[config.mk]
export PLATFORM = ihp-sg13g2
export DESIGN_NAME = sdpram_arbiter
export DESIGN_NICKNAME = d
export VERILOG_FILES = /design/src/rtl/sdpram_arb_pkg.sv /design/src/rtl/sdpram_arbiter_rr_arbiter.sv /design/src/rtl/sdpram_arbiter.sv
export SDC_FILE = /design/constraint.sdc
export NUM_CORES = 1
export LEC_CHECK = 0
export ABC_AREA = 0
export BUFFER_PORTS_ARGS = -buffer_cell sg13g2_buf_2
export CORE_ASPECT_RATIO = 1.4
export CORE_MARGIN = 25
export CORE_UTILIZATION = 48
export DETAILED_ROUTE_END_ITERATION = 10
export PLACE_DENSITY = 0.89
export SETUP_SLACK_MARGIN = 0.15
export SYNTH_ARGS = -nofsm -noshare
export SYNTH_HDL_FRONTEND = slang
export SYNTH_SLANG_ARGS = --single-unit
[constraint.sdc]
create_clock -name clk -period 2.9 [get_ports clk]
set_input_delay 0.29 -clock clk [delete_from_list [all_inputs] [get_ports clk]]
set_output_delay 0.29 -clock clk [all_outputs]
set_load 0.03 [all_outputs]
[src/rtl/sdpram_arb_pkg.sv]
// Shared constants and types for the simple dual-port RAM arbiter.
//   NUM_REQ_DEF / ADDR_WIDTH_DEF / DATA_WIDTH_DEF / RD_LAT_DEF : default sizes
//   TAG_IDX_W : width of the requester index carried with each read (max 8 requesters)
//   rd_tag_t  : read-return tag, valid bit plus requester index
package sdpram_arb_pkg;

    localparam int NUM_REQ_DEF    = 4;
    localparam int ADDR_WIDTH_DEF = 10;
    localparam int DATA_WIDTH_DEF = 32;
    localparam int RD_LAT_DEF     = 2;
    localparam int TAG_IDX_W      = 3;

    typedef struct packed {
        logic                 valid;
        logic [TAG_IDX_W-1:0] idx;
    } rd_tag_t;

endpackage

[src/rtl/sdpram_arbiter_rr_arbiter.sv]
// Combinational round-robin arbiter.
//   req     : request vector, one bit per requester
//   ptr     : requester with highest priority this cycle
//   gnt     : one-hot grant (all zero when nothing is requested)
//   ptr_nxt : pointer to load if the grant is taken (winner + 1, wrapping);
//             equals ptr when nothing is granted
module rr_arbiter #(
    parameter int N     = 4,
    parameter int PTR_W = $clog2(N)
) (
    input  logic [N-1:0]     req,
    input  logic [PTR_W-1:0] ptr,
    output logic [N-1:0]     gnt,
    output logic [PTR_W-1:0] ptr_nxt
);

    logic found;

    // Two scans give the wrapped search order: first ptr..N-1, then 0..ptr-1.
    always_comb begin
        gnt     = '0;
        ptr_nxt = ptr;
        found   = 1'b0;
        for (int i = 0; i < N; i++) begin
            if (!found && req[i] && (i >= int'(ptr))) begin
                gnt[i]  = 1'b1;
                ptr_nxt = (i == N - 1) ? '0 : PTR_W'(i + 1);
                found   = 1'b1;
            end
        end
        for (int i = 0; i < N; i++) begin
            if (!found && req[i] && (i < int'(ptr))) begin
                gnt[i]  = 1'b1;
                ptr_nxt = (i == N - 1) ? '0 : PTR_W'(i + 1);
                found   = 1'b1;
            end
        end
    end

endmodule

[src/rtl/sdpram_arbiter.sv]
// Round-robin arbiter sharing one simple dual-port RAM among NUM_REQ clients.
// Write port A and read port B are arbitrated independently every cycle;
// read data returns RD_LAT+1 cycles after the grant, tagged by rd_dval.
//
// Ports:
//   clk, rst           clock, synchronous active-high reset
//   wr_req/wr_addr/wr_data -> wr_gnt   write requests (packed, client i at slice i)
//   rd_req/rd_addr     -> rd_gnt       read requests
//   rd_data, rd_dval                   shared return data, one-hot owner valid
//   ram_wena/ram_addra/ram_dina        RAM write port (registered)
//   ram_addrb, ram_doutb               RAM read port
//
// Build option: SDPRAM_ARB_RAW_STALL_EN -- when defined, a read whose address
// matches the same-cycle write winner is held off one cycle so it returns the
// new data; otherwise a same-address collision returns the old data.
module sdpram_arbiter
    import sdpram_arb_pkg::*;
#(
    parameter int NUM_REQ    = NUM_REQ_DEF,
    parameter int ADDR_WIDTH = ADDR_WIDTH_DEF,
    parameter int DATA_WIDTH = DATA_WIDTH_DEF,
    parameter int RD_LAT     = RD_LAT_DEF
) (
    input  logic                             clk,
    input  logic                             rst,
    input  logic [NUM_REQ-1:0]               wr_req,
    input  logic [NUM_REQ*ADDR_WIDTH-1:0]    wr_addr,
    input  logic [NUM_REQ*DATA_WIDTH-1:0]    wr_data,
    output logic [NUM_REQ-1:0]               wr_gnt,
    input  logic [NUM_REQ-1:0]               rd_req,
    input  logic [NUM_REQ*ADDR_WIDTH-1:0]    rd_addr,
    output logic [NUM_REQ-1:0]               rd_gnt,
    output logic [DATA_WIDTH-1:0]            rd_data,
    output logic [NUM_REQ-1:0]               rd_dval,
    output logic                             ram_wena,
    output logic [ADDR_WIDTH-1:0]            ram_addra,
    output logic [DATA_WIDTH-1:0]            ram_dina,
    output logic [ADDR_WIDTH-1:0]            ram_addrb,
    input  logic [DATA_WIDTH-1:0]            ram_doutb
);

    localparam int PTR_W = $clog2(NUM_REQ);

    logic [PTR_W-1:0]      wr_ptr, wr_ptr_nxt;
    logic [PTR_W-1:0]      rd_ptr, rd_ptr_nxt;
    logic [NUM_REQ-1:0]    wr_gnt_arb, rd_gnt_arb;
    logic [ADDR_WIDTH-1:0] wr_addr_sel, rd_addr_sel;
    logic [DATA_WIDTH-1:0] wr_data_sel;
    logic [TAG_IDX_W-1:0]  rd_idx;
    logic                  raw_stall;
    logic                  wr_fire, rd_fire;
    rd_tag_t               tag_p [RD_LAT+1];

    rr_arbiter #(.N(NUM_REQ)) u_wr_arb (
        .req     (wr_req),
        .ptr     (wr_ptr),
        .gnt     (wr_gnt_arb),
        .ptr_nxt (wr_ptr_nxt)
    );

    rr_arbiter #(.N(NUM_REQ)) u_rd_arb (
        .req     (rd_req),
        .ptr     (rd_ptr),
        .gnt     (rd_gnt_arb),
        .ptr_nxt (rd_ptr_nxt)
    );

    // Winner muxes: grants are one-hot, so at most one slice is selected.
    always_comb begin
        wr_addr_sel = '0;
        wr_data_sel = '0;
        rd_addr_sel = '0;
        rd_idx      = '0;
        for (int i = 0; i < NUM_REQ; i++) begin
            if (wr_gnt_arb[i]) begin
                wr_addr_sel = wr_addr[i*ADDR_WIDTH +: ADDR_WIDTH];
                wr_data_sel = wr_data[i*DATA_WIDTH +: DATA_WIDTH];
            end
            if (rd_gnt_arb[i]) begin
                rd_addr_sel = rd_addr[i*ADDR_WIDTH +: ADDR_WIDTH];
                rd_idx      = TAG_IDX_W'(i);
            end
        end
    end

`ifdef SDPRAM_ARB_RAW_STALL_EN
    // Holding the read one cycle lets the write commit first, so the read
    // sees the new word; the read pointer stays put because rd_fire is low.
    assign raw_stall = (|wr_gnt_arb) && (|rd_gnt_arb) && (wr_addr_sel == rd_addr_sel);
`else
    assign raw_stall = 1'b0;
`endif

    assign wr_gnt  = rst ? '0 : wr_gnt_arb;
    assign rd_gnt  = (rst || raw_stall) ? '0 : rd_gnt_arb;
    assign wr_fire = |wr_gnt;
    assign rd_fire = |rd_gnt;

    // Stage p0: grant -> RAM port registers and pointer update
    always_ff @(posedge clk) begin
        if (rst) begin
            wr_ptr    <= '0;
            rd_ptr    <= '0;
            ram_wena  <= 1'b0;
            ram_addra <= '0;
            ram_dina  <= '0;
            ram_addrb <= '0;
        end else begin
            ram_wena <= wr_fire;
            if (wr_fire) begin
                wr_ptr    <= wr_ptr_nxt;
                ram_addra <= wr_addr_sel;
                ram_dina  <= wr_data_sel;
            end
            if (rd_fire) begin
                rd_ptr    <= rd_ptr_nxt;
                ram_addrb <= rd_addr_sel;
            end
        end
    end

    // Stages p0..pRD_LAT: read tag travels alongside the RAM read latency
    always_ff @(posedge clk) begin
        if (rst) begin
            for (int k = 0; k <= RD_LAT; k++) begin
                tag_p[k] <= '0;
            end
        end else begin
            tag_p[0].valid <= rd_fire;
            tag_p[0].idx   <= rd_idx;
            for (int k = 1; k <= RD_LAT; k++) begin
                tag_p[k] <= tag_p[k-1];
            end
        end
    end

    // Return stage: RAM data is forwarded unregistered, qualified by the tag
    always_comb begin
        rd_dval = '0;
        for (int i = 0; i < NUM_REQ; i++) begin
            if (!rst && tag_p[RD_LAT].valid && (tag_p[RD_LAT].idx == TAG_IDX_W'(i))) begin
                rd_dval[i] = 1'b1;
            end
        end
    end

    assign rd_data = ram_doutb;

endmodule

[ihp-sg13g2_excerpts/config.mk]
# Excerpt of ihp-sg13g2/config.mk
# A value set with ?= is a default, which the design's own settings replace.
export DONT_USE_CELLS += \
sg13g2_lgcp_1 \
sg13g2_sighold \
sg13g2_slgcp_1 \
sg13g2_dfrbp_2
export IO_PLACER_V ?= Metal2
export IO_PLACER_H ?= Metal3
export CORE_MARGIN ?= 17.5
export PLACE_DENSITY ?= 0.65
export MIN_ROUTING_LAYER    ?= Metal2
export MAX_ROUTING_LAYER    ?= Metal5
[ihp-sg13g2_excerpts/tech.lef]
# Excerpt of ihp-sg13g2/lef/sg13g2_tech.lef
LAYER Metal1
  TYPE ROUTING ;
  DIRECTION HORIZONTAL ;
  PITCH 0.42 ;
  WIDTH 0.16 ;
END Metal1
LAYER Metal2
  TYPE ROUTING ;
  DIRECTION VERTICAL ;
  PITCH 0.48 ;
  WIDTH 0.20 ;
END Metal2
LAYER Metal3
  TYPE ROUTING ;
  DIRECTION HORIZONTAL ;
  PITCH 0.42 ;
  WIDTH 0.20 ;
END Metal3
LAYER Metal4
  TYPE ROUTING ;
  DIRECTION VERTICAL ;
  PITCH 0.48 ;
  WIDTH 0.20 ;
END Metal4
LAYER Metal5
  TYPE ROUTING ;
  DIRECTION HORIZONTAL ;
  PITCH 0.42 ;
  WIDTH 0.20 ;
END Metal5
# Excerpt of ihp-sg13g2/lef/sg13g2_stdcell.lef
SITE CoreSite
  CLASS CORE ;
  SIZE 0.48 BY 3.78 ;
END CoreSite
[ihp-sg13g2_excerpts/setRC.tcl]
# Excerpt of ihp-sg13g2/setRC.tcl
# kohm/um and pF/um, for estimates until the routed wires are extracted.
set_layer_rc -layer Metal2 -resistance 2.53519E-03 -capacitance 1.69121E-04
set_layer_rc -layer Metal3 -resistance 1.54329E-03 -capacitance 1.82832E-04
set_layer_rc -layer Metal4 -resistance 6.31424E-04 -capacitance 1.66454E-04
set_layer_rc -layer Metal5 -resistance 6.84051E-04 -capacitance 8.57431E-05
set_wire_rc -signal -resistance 2.07259E-03 -capacitance 1.73072E-04
set_wire_rc -clock -resistance 2.48603E-03 -capacitance 1.44812E-04
[ihp-sg13g2_excerpts/cells.lib]
/* An excerpt, not the whole library; the values are those that the flow read. Cells: for some kinds
   of gate, the type with the most instances after synthesis of the first run. Some cells of the
   worst setup path after synthesis of the first run are included. Delay tables are given for some
   arcs of that path, cut to the rows and columns near its slews and loads. Where several tables fit
   an arc's edges, the slowest sets its delay; tables that set no delay on this path are left out.
   Other cells, attributes and tables are omitted. */
/* ihp-sg13g2/lib/sg13g2_stdcell_typ_1p20V_25C.lib */
library (sg13g2_stdcell_typ_1p20V_25C) {
  delay_model : table_lookup;
  capacitive_load_unit (1,pf);
  leakage_power_unit : "1pW";
  time_unit : "1ns";
  voltage_unit : "1V";
  nom_temperature : 25;
  nom_voltage : 1.2;
  operating_conditions (sg13g2_stdcell_typ_1p20V_25C) {
    process : 1;
    temperature : 25;
    voltage : 1.2;
  }
  lu_table_template (TIMING_DELAY_7x7ds1) {
    variable_1 : input_net_transition;
    variable_2 : total_output_net_capacitance;
  }
  cell (sg13g2_a21o_1) {
    area : 12.7008;
    pin (X) {
      direction : "output";
      function : "((A1*A2)+B1)";
      timing () {
        related_pin : "B1";
        timing_sense : positive_unate;
        timing_type : combinational;
        when : "(A1 * !A2)";
        cell_fall (TIMING_DELAY_7x7ds1) {
          index_1 ("0.0186, 0.0966, 0.174");
          index_2 ("0.001, 0.0234, 0.039");
          values ( \
            "0.0901402, 0.154753, 0.190701", \
            "0.12255, 0.187535, 0.223801", \
            "0.146158, 0.212662, 0.249121" \
          );
        }
      }
    }
    pin (A1) {
      direction : "input";
      capacitance : 0.00271758;
    }
    pin (A2) {
      direction : "input";
      capacitance : 0.00280734;
    }
    pin (B1) {
      direction : "input";
      capacitance : 0.00263163;
    }
  }
  cell (sg13g2_a221oi_1) {
    area : 14.5152;
    cell_leakage_power : 157.856;
    pin (Y) {
      direction : "output";
      function : "!((A1*A2)+(B1*B2)+C1)";
      timing () {
        related_pin : "A2";
        timing_sense : negative_unate;
        timing_type : combinational;
        when : "(A1 * B1 * !B2 * !C1)";
        cell_rise (TIMING_DELAY_7x7ds1) {
          index_1 ("0.0186, 0.0966");
          index_2 ("0.001, 0.0234");
          values ( \
            "0.118621, 0.318279", \
            "0.148888, 0.349803" \
          );
        }
      }
    }
    pin (A1) {
      direction : "input";
      capacitance : 0.00296655;
    }
    pin (A2) {
      direction : "input";
      capacitance : 0.00300247;
    }
    pin (B1) {
      direction : "input";
      capacitance : 0.00292453;
    }
    pin (B2) {
      direction : "input";
      capacitance : 0.00302059;
    }
    pin (C1) {
      direction : "input";
      capacitance : 0.0028559;
    }
  }
  cell (sg13g2_buf_16) {
    area : 45.36;
    pin (X) {
      direction : "output";
      function : "A";
      timing () {
        related_pin : "A";
        timing_sense : positive_unate;
        timing_type : combinational;
        cell_rise (TIMING_DELAY_7x7ds1) {
          index_1 ("0.0186, 0.0966");
          index_2 ("0.001, 0.3744, 0.624");
          values ( \
            "0.0559696, 0.129942, 0.174003", \
            "0.09361, 0.168776, 0.212744" \
          );
        }
        cell_fall (TIMING_DELAY_7x7ds1) {
          index_1 ("0.0186, 0.0966");
          index_2 ("0.001, 0.3744");
          values ( \
            "0.0631229, 0.12956", \
            "0.100157, 0.167888" \
          );
        }
      }
    }
    pin (A) {
      direction : "input";
      capacitance : 0.0170499;
    }
  }
  cell (sg13g2_buf_8) {
    area : 23.5872;
    pin (X) {
      direction : "output";
      function : "A";
      timing () {
        related_pin : "A";
        timing_sense : positive_unate;
        timing_type : combinational;
        cell_rise (TIMING_DELAY_7x7ds1) {
          index_1 ("0.174, 0.3294");
          index_2 ("0.001, 0.1872");
          values ( \
            "0.118276, 0.194256", \
            "0.153844, 0.234287" \
          );
        }
      }
    }
    pin (A) {
      direction : "input";
      capacitance : 0.00856578;
    }
  }
  cell (sg13g2_dfrbpq_1) {
    area : 48.9888;
    cell_leakage_power : 510.516;
    pin (Q) {
      direction : "output";
      function : "IQ";
    }
    pin (CLK) {
      direction : "input";
      capacitance : 0.00276968;
    }
    pin (D) {
      direction : "input";
      capacitance : 0.00141962;
    }
    pin (RESET_B) {
      direction : "input";
      capacitance : 0.00508666;
    }
    ff (IQ,IQN) {
      clear : "RESET_B'";
      clocked_on : "CLK";
      next_state : "D";
    }
  }
  cell (sg13g2_inv_1) {
    area : 5.4432;
    cell_leakage_power : 63.0032;
    pin (Y) {
      direction : "output";
      function : "!(A)";
    }
    pin (A) {
      direction : "input";
      capacitance : 0.00286745;
    }
  }
  cell (sg13g2_nor2b_1) {
    area : 9.072;
    pin (Y) {
      direction : "output";
      function : "!(A+!B_N)";
      timing () {
        related_pin : "B_N";
        timing_sense : positive_unate;
        timing_type : combinational;
        cell_rise (TIMING_DELAY_7x7ds1) {
          index_1 ("0.0186, 0.0966");
          index_2 ("0.001, 0.0234, 0.039");
          values ( \
            "0.0718906, 0.203199, 0.292994", \
            "0.105429, 0.236985, 0.327056" \
          );
        }
      }
    }
    pin (A) {
      direction : "input";
      capacitance : 0.00292348;
    }
    pin (B_N) {
      direction : "input";
      capacitance : 0.00226593;
    }
  }
}
# Word level (Yosys, flattened, before mapping)
# Memories as Yosys holds them, arrays and structs flattened.
# Index checks and enable logic that the tools add are counted.
# word_totals
register_bits,57
ramBits,12
input_bits,250
word_cells,141
n_memories,1
# mem_list
name,words,word_bits,read_ports,rd_clocked_by_memory_dff,wr,line_no,text
tag_p,3,4,3,0,3,sdpram_arbiter.sv:52,rd_tag_t tag_p [RD_LAT+1];
# classes
n_lt_le_gt_ge,12
n_eq_ne,3
mux,66
bitwise,4
n_reduce_logical,49
# ops
cell,count
32-bit 2-to-1 mux,4
10-bit 2-to-1 mux,8
1-bit 2-to-1 mux,33
1-bit logical AND,29
2-bit 2-to-1 mux,14
4-bit 2-to-1 mux,4
7-bit nonzero test,2
1-bit zero test,13
3-bit 2-to-1 mux,3
1-bit by 2-bit >= comparator with 1-bit output (first input constant),4
1-bit by 2-bit < comparator with 1-bit output (first input constant),4
4-bit OR reduction,2
3-bit by 2-bit equality test with 1-bit output (second input constant),2
2-bit >= comparator (first input constant),2
2-bit < comparator (first input constant),2
1-bit bitwise OR,4
2-bit AND reduction,2
3-bit by 1-bit equality test with 1-bit output (second input constant),1
3-bit zero test,1

# Logic depth before layout (Yosys ltp)
# Gate-level depths: netlist of the first run.
# logic_depth
word_depth,29
depth_mapped,8

# Cells and area by module
# From an unflattened synthesis of the first run, not the netlist that was laid out.
# hier_totals
hier_cells,597
hier_area_um2,8485.9
# modules_own_cells
module,instances,cells_each,area_each_um2
sdpram_arbiter,1,523,7767.4
rr_arbiter,2,37,359.3

# Worst setup path before layout of the first run
# Ideal clock, no wire load.
# synth_path
kind,input to output
startpoint,in wr_req[2]
endpoint,out wr_gnt[3]
t_arrival_ps,1112
path_slack_ps,1498
cell_stages,6
path_cell_list,buf_16 a21o_1 a221oi_1 buf_8 buf_16 nor2b_1
# synth_between
elab_chain_cells,7
# synth_rtl
item,line_no,text
"start, declared",sdpram_arbiter.sv:26,"input logic [NUM_REQ-1:0] wr_req,"
1-bit logical AND (2 in a row),sdpram_arbiter_rr_arbiter.sv:25,if (!found && req[i] && (i >= int'(ptr))) begin
1-bit 2-to-1 mux,sdpram_arbiter_rr_arbiter.sv:25,
1-bit zero test,sdpram_arbiter_rr_arbiter.sv:25,
1-bit logical AND,sdpram_arbiter_rr_arbiter.sv:25,
1-bit 2-to-1 mux,sdpram_arbiter_rr_arbiter.sv:25,
4-bit 2-to-1 mux,sdpram_arbiter.sv:94,assign wr_gnt = rst ? '0 : wr_gnt_arb;
"end, declared",sdpram_arbiter.sv:29,"output logic [NUM_REQ-1:0] wr_gnt,"
# Every way passes these cells.

# Final worst setup path of the first run
# layout_path
startpoint,reg wr_ptr[1]
endpoint,out wr_gnt[3]
# layout_between
elab_chain_cells,15
elab_cells_between_ends,17
cone_classes,3 x order compare; 5 x mux; 9 x reduce/logical
# layout_rtl
item,line_no,text
"start, declared",sdpram_arbiter.sv:44,"logic [PTR_W-1:0] wr_ptr, wr_ptr_nxt;"
"start signal, assigned",sdpram_arbiter.sv:111,wr_ptr <= wr_ptr_nxt;
1-bit by 2-bit >= comparator with 1-bit output,sdpram_arbiter_rr_arbiter.sv:25,
1-bit logical AND,sdpram_arbiter_rr_arbiter.sv:25,
1-bit 2-to-1 mux,sdpram_arbiter_rr_arbiter.sv:25,
1-bit zero test,sdpram_arbiter_rr_arbiter.sv:25,
1-bit logical AND (2 in a row),sdpram_arbiter_rr_arbiter.sv:25,
1-bit 2-to-1 mux,sdpram_arbiter_rr_arbiter.sv:25,
1-bit zero test,sdpram_arbiter_rr_arbiter.sv:25,
1-bit logical AND (2 in a row),sdpram_arbiter_rr_arbiter.sv:25,
1-bit 2-to-1 mux (*),sdpram_arbiter_rr_arbiter.sv:25,
1-bit zero test (*),sdpram_arbiter_rr_arbiter.sv:25,
1-bit logical AND (*),sdpram_arbiter_rr_arbiter.sv:25,
1-bit 2-to-1 mux (*),sdpram_arbiter_rr_arbiter.sv:25,
4-bit 2-to-1 mux (*),sdpram_arbiter.sv:94,
# Every way passes the cells marked *; elsewhere a longest branch is shown, timed or not.

# Cells and area after synthesis of the first run, for the excerpt's cell types
# synth_cell_usage
cell,count,total_area_um2
a221oi_1,108,1567.6
inv_1,68,370.1
dfrbpq_1,66,3233.3
nor2b_1,14,127.0
buf_8,7,165.1
buf_16,6,272.2
a21o_1,4,50.8
types not in the excerpt (23),235,2237.0
all cells,508,8023.1

# Slew, load and delay along the worst setup path after synthesis of the first run
# Ideal clock, no wire load.
# synth_launch
kind,input to output
port_arrival_ns,0.2900
# synth_arcs
cell,arc,edge_in_out,input_slew_ns,fanout,load_pF,arc_delay_ns
buf_16,A->X,fall->fall,0.0000,10,0.0244,0.0584
a21o_1,B1->X,fall->fall,0.0200,1,0.0030,0.0963
a221oi_1,A2->Y,fall->rise,0.0274,1,0.0087,0.1908
buf_8,A->X,rise->rise,0.1768,8,0.0816,0.1518
buf_16,A->X,rise->rise,0.0587,10,0.0297,0.0811
nor2b_1,B_N->Y,rise->rise,0.0232,1,0.0300,0.2432
# synth_capture
t_arrival_ns,1.1116
required_ns,2.6100
path_slack_ns,1.4984

==> impl_metrics.toml, run 1 <==
[setup_path]
cp_max_fo = 8
crit_required_ns = 2.61
worstSetupEndpointType = "primary output"
cp_data_arrival_time_ns = 1.73
worstRegToRegCells = 7
path_class = "flop to primary output"
cp-start-kind = "flop"
reg2reg_from = "wr_ptr[1]$_SDFFE_PP0P_"
crit_start = "wr_ptr[1]$_SDFFE_PP0P_"

[clock_network]
insertion_delay_ns = 0.29
cts_tree = "built"
clk_pin_slew_worst_paths_ns = 0.03
cts_max_level = 4
hold_buffers = 0
clk_path_buf_depth = 2
cts_inserted_buffers = 17
cts_root_buffer = "buf_8"
cts_setup_buffers = 0
clock-sinks = 66
cts_resized = 0

[floorplan]
start_util_pct = 48.9
dieArea_sq_mm = 0.0323
taps = 0
die_y_um = 203
pin_count = 347
core_sq_mm = 0.0164
die_x_um = 159
rows = 40

[grt]
grtUsageTotal_pct = 11.2
grt_pass1_vias = 5211
overflow = 0
grt_max_degree = 17
grt_pass1_wl_um = 39700
antenna_found_initial = 0

[final_layout]
drive_above_1_share_pct = 35.8
final_cells = 861
area_growth_syn_to_layout_pct = 39.8
nFillCells = 799
final_cell_area_sq_mm = 0.0112
nets = 1099
n_antenna_cell = 0

[sta]
drv_fanout = 1
tightest_slew_ns = 0.501
hold_viol = 0
setup-tns-final_ns = 0
finalSetupViolCount = 0
clock.fmax_mhz = 496
maxSlewViolCount = 0
period_share_pct = 69.5
rsz0062_at_grt = "no"
fin_hold_ws_ns = 0.165
fin_crit_ns = 2.02
skew_ns = 0.00589
maxSlewHeadroom_pct = 80.0

[synthesis]
ys_warn_count = 2
synth_area_sq_mm = 0.00803
ys_seq_area_share_pct = 40.3
synthCells = 508
synth_area_per_cell_sq_um = 15.8
yosysUniqueCellTypes = 30
synth-seq-cells = 66

[place]
placed_area_sq_mm = 0.0104
dp.cells = 830
hpwl_um = 23800
portBuffers = 282
gp_congestion = 0.632

[min_path]
holdPathStages = 2
hold_class = "primary input to flop"
min_from = "rst"

[detailed_routing]
wl_per_cell_um = 32.1
wl_metal2_um = 14000
dr_total_vias = 5304
via_per_inst = 6.16
firstDrtPassIters = 5
antenna_left = 0
metal4_wirelength_um = 2310
routed_wirelength_um = 27700
drtIter0Drc = 503
wl_metal3_um = 11300
drc = 0

[power_and_ir_drop]
p_leak_nw = 408
totalPowerFinal_mw = 3.16
vdd_drop_max_mv = 5.56
power_density_mw_per_mm2 = 281

[outcome]
violations = "fanout limit"
status = "finished, violations left"

[run]
cap_violations = 0
==> critical path, stage by stage, from the launching register on <==
cell and delay, ns:
dfrbpq_1 0.30, inv_8 0.05, a21o_1 0.11, a221oi_1 0.44
buf_1 0.27, nor2b_1 0.14, buf_2 0.13
==> area by class of cell <==
cell class	instances	area, sq um	area share (%)
Multi-Input combinational cell	282	3260	29.0
Sequential cell	66	3230	28.8
Timing Repair Buffer	346	3030	27.0
Clock buffer	17	749	6.68
Tie cell	66	479	4.27
Inverter	70	396	3.53
Clock inverter	14	76.2	0.679
==> kinds of logic after synthesis <==
group                  after synthesis  synth area share [%]
AND/OR/NAND/NOR                    105                  11.9
other                                1                0.0905
AO/OA/AOI/OAI                      177                  28.7
flip-flops                          66                  40.3
buffers and inverters              159                  19.1
==> report_power, final <==
| part | switching, mW | internal [mW] | total, mW |
|---|---|---|---|
| Combinational | 0.347 | 0.242 | 0.589 |
| Sequential | 0.0348 | 1.35 | 1.39 |
| Clock | 0.340 | 0.838 | 1.18 |
| Total | 0.722 | 2.43 | 3.16 |
==> cells in the mapped netlist (all sizes together) <==
cell,n,area share [%]
nand2,4,0.36
nor2,13,1.2
nand3b,3,0.47
dfrbpq,66,40
o21ai,4,0.45
inv,70,4.9
nand3,4,0.45
or2,4,0.47
nor2b,14,1.6
a22oi,52,7.0
dlygate4sd2,4,0.72
and2,42,4.7
a221oi,108,20
a21oi,9,1.0
nand2b,5,0.57
buf,84,13
and3,1,0.16
dlygate4sd1,1,0.18
a21o,4,0.63
tiehi,1,0.090
nor4,2,0.41
nor3,13,1.5
==> layout by cell type (no fill, tap or decap), drive strengths merged <==
cell    netlist  layout
nand3         4       4
a21o          4       4
nand2b        5       5
and2         42      42
inv          70      84
and3          1       1
nor3         13      13
tiehi         1      66
buf          84     363
a21oi         9       9
nand3b        3       3
a22oi        52      52
dfrbpq       66      66
o21ai         4       4
a221oi      108     108
nor4          2       2
nor2b        14      14
nor2         13      13
nand2         4       4
or2           4       4
==> metal layers <==
metal	GRT usage (%)	part of all wire (%)
Metal3	15.7	41
Metal2	28.9	51
Metal5	0	0
Metal4	1.82	8.4
==> flip-flops by register name, summed over array words and instances (netlist names) <==
signal / flops
ram_addra: 10
ram_addrb: 10
ram_wena: 1
wr_ptr: 2
ram_dina: 32
rd_ptr: 2
tag_p: 9
==> final timing paths <==
| path | endpoint | slack (ns) |
|---|---|---|
| max reg2reg | ram_dina[0]$_SDFFE_PP0P_ | 1.02 |
| min reg2reg | tag_p[0][9]$_SDFF_PP0_ | 0.26 |
| max | wr_gnt[3] | 0.88 |
| min | tag_p[0][5]$_SDFF_PP0_ | 0.17 |
==> per-stage QoR <==
step / utilization, % / setup WS [ns]
final: 68.4 / 0.884
after global routing: 68.4 / 0.798
after detailed placement: 63.4 / 0.897
after CTS: 68.4 / 0.882
after floorplan: - / 1.50
after global placement: 63.4 / 1.04
Note: power is estimated with default switching activity, not from simulation.
==> run 2, diff against run 1 <==
- CORE_UTILIZATION: 48 -> 44
- PLACE_DENSITY: 0.89 -> 0.82
- clock period: 2.9 -> 2 ns (I/O delays scaled with it)
==> impl_metrics.toml, run 2 (synthesized netlist as in run 1, its figures left out) <==
[outcome]
violations = "fanout limit"
status = "finished, violations left"

[grt]
grt_max_degree = 17
grtUsageTotal_pct = 10.5
grt_pass1_wl_um = 39600
overflow = 0
antenna_found_initial = 0
grt_pass1_vias = 5221

[setup_path]
slowest_stage = "dfrbpq_2"
cp-endpoint = "wr_gnt[3]"
worstRegToRegCells = 7
cp_max_fo = 8
crit_start = "wr_ptr[1]$_SDFFE_PP0P_"
reg2reg_from = "wr_ptr[1]$_SDFFE_PP0P_"
cp_data_arrival_time_ns = 1.49
path_class = "flop to primary output"
cp-start-kind = "flop"
cp_common_cell = "buf_1"
rrSetupSlack_ns = 0.56
path_cells = "inv_8 -> a21o_1 -> a221oi_1 -> buf_1 -> buf_1 -> nor2b_1 -> buf_2"
crit_required_ns = 1.80
worstSetupEndpointType = "primary output"
reg2reg_to = "ram_dina[7]$_SDFFE_PP0P_"
max_stage_delay_ns = 0.25

[floorplan]
start_util_pct = 45.7
die_x_um = 164
die_y_um = 210
pin_count = 347
core_sq_mm = 0.0176
rows = 41
dieArea_sq_mm = 0.0344
taps = 0

[detailed_routing]
drc = 0
routed_wirelength_um = 27200
wl_metal3_um = 11300
via_per_inst = 5.93
wl_per_cell_um = 31.1
dr_total_vias = 5193
wl_metal2_um = 14500
antenna_left = 0
firstDrtPassIters = 4
metal4_wirelength_um = 1400
drtIter0Drc = 496

[final_layout]
largest_register_ffs = 32
drive_above_1_share_pct = 35.2
nets = 1114
n_antenna_cell = 0
nFillCells = 925
layout_commonest_cell = "buf_2"
area_growth_syn_to_layout_pct = 41.4
top_regs = "ram_dina (32), ram_addra (10), ram_addrb (10)"
top_register = "ram_dina"
layout_common_cells = "buf_2 (284), a221oi_1 (108), inv_1 (82), buf_1 (76), tiehi (66)"
final_cells = 876

[clock_network]
clk_path_buf_depth = 2
cts_setup_buffers = 0
cts_inserted_buffers = 17
clock-sinks = 66
cts_tree = "built"
cts_root_buffer = "buf_8"
insertion_delay_ns = 0.29
clk_pin_slew_worst_paths_ns = 0.03
cts_max_level = 4

[sta]
fin_crit_ns = 1.69
tightest_slew_ns = 0.277
maxSlewHeadroom_pct = 89.0
finalSetupViolCount = 0
setup_slack_ns = 0.308
period_share_pct = 84.6
hold_viol = 0
drv_fanout = 1
maxSlewViolCount = 0
clock.fmax_mhz = 591
setup-tns-final_ns = 0
rsz0062_at_grt = "no"
skew_ns = 0.00277

[place]
place_ws_ns = 0.475
hpwl_um = 23500
gp_congestion = 0.631
dp.cells = 845
portBuffers = 282

[power_and_ir_drop]
vdd_drop_max_mv = 6.57
totalPowerFinal_mw = 4.58
p_leak_nw = 464
power_density_mw_per_mm2 = 404

[run]
cap_violations = 0

[min_path]
hold_class = "primary input to flop"
[run 2: changes by cell type in the layout (fill, tap and decap cells not counted), sizes merged]
cell and change:
buf +15
[run 2: worst min-delay path by stage]
stage	from	end	slack, ns	cells past startpoint
3_5_place_dp	tag_p[0][3]$_SDFF_PP0_	tag_p[0][7]$_SDFF_PP0_	0.25	1
2_1_floorplan	tag_p[0][7]$_SDFF_PP0_	tag_p[0][11]$_SDFF_PP0_	0.25	1
6_report	rst	tag_p[0][9]$_SDFF_PP0_	0.10	2
5_1_grt	rst	tag_p[0][9]$_SDFF_PP0_	0.09	2
3_3_place_gp	tag_p[0][5]$_SDFF_PP0_	tag_p[0][9]$_SDFF_PP0_	0.25	1
4_1_cts	rst	tag_p[0][9]$_SDFF_PP0_	0.1	2
[run 2: per-stage QoR]
step	hold slack, ns	cell area (sq um)	utilization [%]
after detailed placement	0.254	10500	59.9
after global placement	0.249	10500	59.9
final	0.103	11300	64.6
after global routing	0.0947	11300	64.6
after floorplan	0.246	8500	-
after CTS	0.0953	11300	64.6
[run 2: cell type report]
class / instances / area [sq um] / share of cell area (%)
Sequential cell: 66 / 3240 / 28.5
Timing Repair Buffer: 361 / 3150 / 27.8
Clock buffer: 17 / 749 / 6.60
Inverter: 70 / 396 / 3.49
Multi-Input combinational cell: 282 / 3260 / 28.7
Clock inverter: 14 / 76.2 / 0.672
Tie cell: 66 / 479 / 4.22
[run 2: power by group]
part	internal, mW	switching (mW)
clock network	1.22	0.488
registers	1.96	0.0478
logic	0.362	0.504
[run 2: timing repair]
action | 4_1_cts | 5_1_grt
gates resized for setup | 0 | 2
hold buffers | 0 | 0
endpoints found under the setup margin | 0 | 2
[run 2: worst max-delay path: cells and delay by family (launching register included)]
| kind | cells | cell delay, ns |
|---|---|---|
| compound gates | 2 | 0.28 |
| buf+inv | 4 | 0.54 |
| flops | 1 | 0.25 |
| simple gates | 1 | 0.13 |
[run 2: routing by layer]
| metal | global-route usage [%] | up-vias | share of wire [%] |
|---|---|---|---|
| Metal5 | 0 | - | 0.018 |
| Metal4 | 0.669 | 2 | 5.1 |
| Metal3 | 14.9 | 269 | 42 |
| Metal2 | 27.8 | 2348 | 53 |
| Metal1 | - | 2574 | - |
==> run 3, diff against run 2 <==
- clock period: 2 -> 1.6 ns (I/O delays scaled with it)
==> impl_metrics.toml, run 3 (synthesized netlist as in run 1, its figures left out) <==
[outcome]
status = "finished, violations left"
violations = "fanout limit"

[final_layout]
final_cells = 895
final_cell_area_sq_mm = 0.0116
layout_commonest_cell = "buf_2"
layout_common_cells = "buf_2 (300), a221oi_1 (108), inv_1 (82), buf_1 (74), tiehi (66)"
nets = 1133
n_antenna_cell = 0
final_core_util_pct = 66.0
top_register = "ram_dina"
area_growth_syn_to_layout_pct = 44.3
top_regs = "ram_dina (32), ram_addra (10), ram_addrb (10)"
largest_register_ffs = 32
drive_above_1_share_pct = 37.3

[detailed_routing]
via_per_inst = 6.07
firstDrtPassIters = 5
drtIter0Drc = 591
routed_wirelength_um = 28400
drc = 0
wl_per_cell_um = 31.7
dr_total_vias = 5437
antenna_left = 0

[sta]
maxSlewViolCount = 0
clock.fmax_mhz = 687
period_share_pct = 91.0
drv_fanout = 1
skew_ns = 0.00157
tightest_slew_ns = 0.279
fin_crit_ns = 1.46
setup_slack_ns = 0.144
setup-tns-final_ns = 0
maxSlewHeadroom_pct = 88.9
rsz0062_at_grt = "yes"
fin_hold_ws_ns = 0.0353
hold_viol = 0
finalSetupViolCount = 0

[floorplan]
start_util_pct = 45.7
die_x_um = 164
rows = 41
dieArea_sq_mm = 0.0344
die_y_um = 210
taps = 0
core_sq_mm = 0.0176
pin_count = 347

[setup_path]
path_cells = "buf_2 -> a21o_1 -> a221oi_1 -> buf_2 -> nor2b_2 -> buf_8"
cp-start-kind = "flop"
max_stage_delay_ns = 0.22
worstSetupEndpointType = "primary output"
path_class = "flop to primary output"
worst-path-buf-inv = 3
cp_max_fo = 4
crit_family = "buffers and inverters"
slowest_stage = "dfrbpq_2"
cp_data_arrival_time_ns = 1.30
crit_required_ns = 1.44
cp_common_cell = "buf_2"

[grt]
grt_pass1_wl_um = 40400
grt_pass1_vias = 5347
grtUsageTotal_pct = 10.8
overflow = 0
antenna_found_initial = 0
grt_max_degree = 17

[clock_network]
cts_inserted_buffers = 17
clock-sinks = 66
insertion_delay_ns = 0.29
hold_buffers = 0
cts_tree = "built"
clk_path_buf_depth = 2
clk_pin_slew_worst_paths_ns = 0.03
cts_root_buffer = "buf_8"
cts_max_level = 4

[place]
dp.cells = 851
gp_congestion = 0.634
place_ws_ns = 0.124
placed_area_sq_mm = 0.0106
portBuffers = 282
hpwl_um = 23900

[power_and_ir_drop]
sw_frac_of_total_pct = 23.1
p_clk_share_pct = 37.1
p_int_mw = 4.46
p_switching_mw = 1.34
power_density_mw_per_mm2 = 501
p_leak_nw = 458
vdd_drop_max_mv = 8.01
seqPwrFrac_pct = 43.4
totalPowerFinal_mw = 5.80
power.share.combinational_pct = 19.5

[min_path]
hold_class = "primary input to flop"

[run]
cap_violations = 0
[run 3: cell types whose count changed in the layout (fill, tap and decap cells not counted), sizes merged]
cell | previous run | this run
buf | 378 | 397
[run 3: what timing repair did]
action / CTS / global route
resized for setup: 9 / 24
endpoints found under the setup margin: 15 / 43
gates cloned: 0 / 0
setup buffers: 8 / 5
pin swaps: 4 / 7
[run 3: cell type report]
type	count	area, sq um
Timing Repair Buffer	380	3370
Clock buffer	17	749
Multi-Input combinational cell	282	3270
Sequential cell	66	3240
Clock inverter	14	76.2
Fill cell	900	5970
Inverter	70	396
Tie cell	66	479
[run 3: power by group through the flow]
stage / clock network [mW] / logic, mW / registers [mW]
2_1_floorplan: 0 / 0.607 / 2.66
3_3_place_gp: 0 / 1.05 / 2.53
3_5_place_dp: 0 / 1.08 / 2.54
4_1_cts: 2.19 / 1.10 / 2.52
5_1_grt: 2.26 / 1.23 / 2.53
6_report: 2.15 / 1.13 / 2.52
[run 3: path summary, 6_finish.rpt]
path,start,slack (ns),endpoint,depth (start not counted)
setup / recovery,wr_ptr[1]$_SDFFE_PP0P_,0.14,wr_gnt[1],6
hold / removal,rst,0.04,tag_p[0][5]$_SDFF_PP0_,2
setup reg to reg,wr_ptr[1]$_SDFFE_PP0P_,0.21,ram_dina[3]$_SDFFE_PP0P_,8
hold reg to reg,tag_p[0][5]$_SDFF_PP0_,0.26,tag_p[0][9]$_SDFF_PP0_,1
[run 3: per-layer routing]
layer,vias to the layer above,global-route usage (%),routed length [um]
Metal1,2619,-,-
Metal2,2491,28.5,14500
Metal3,325,15.2,11700
Metal4,2,0.759,2180
Metal5,-,0,33
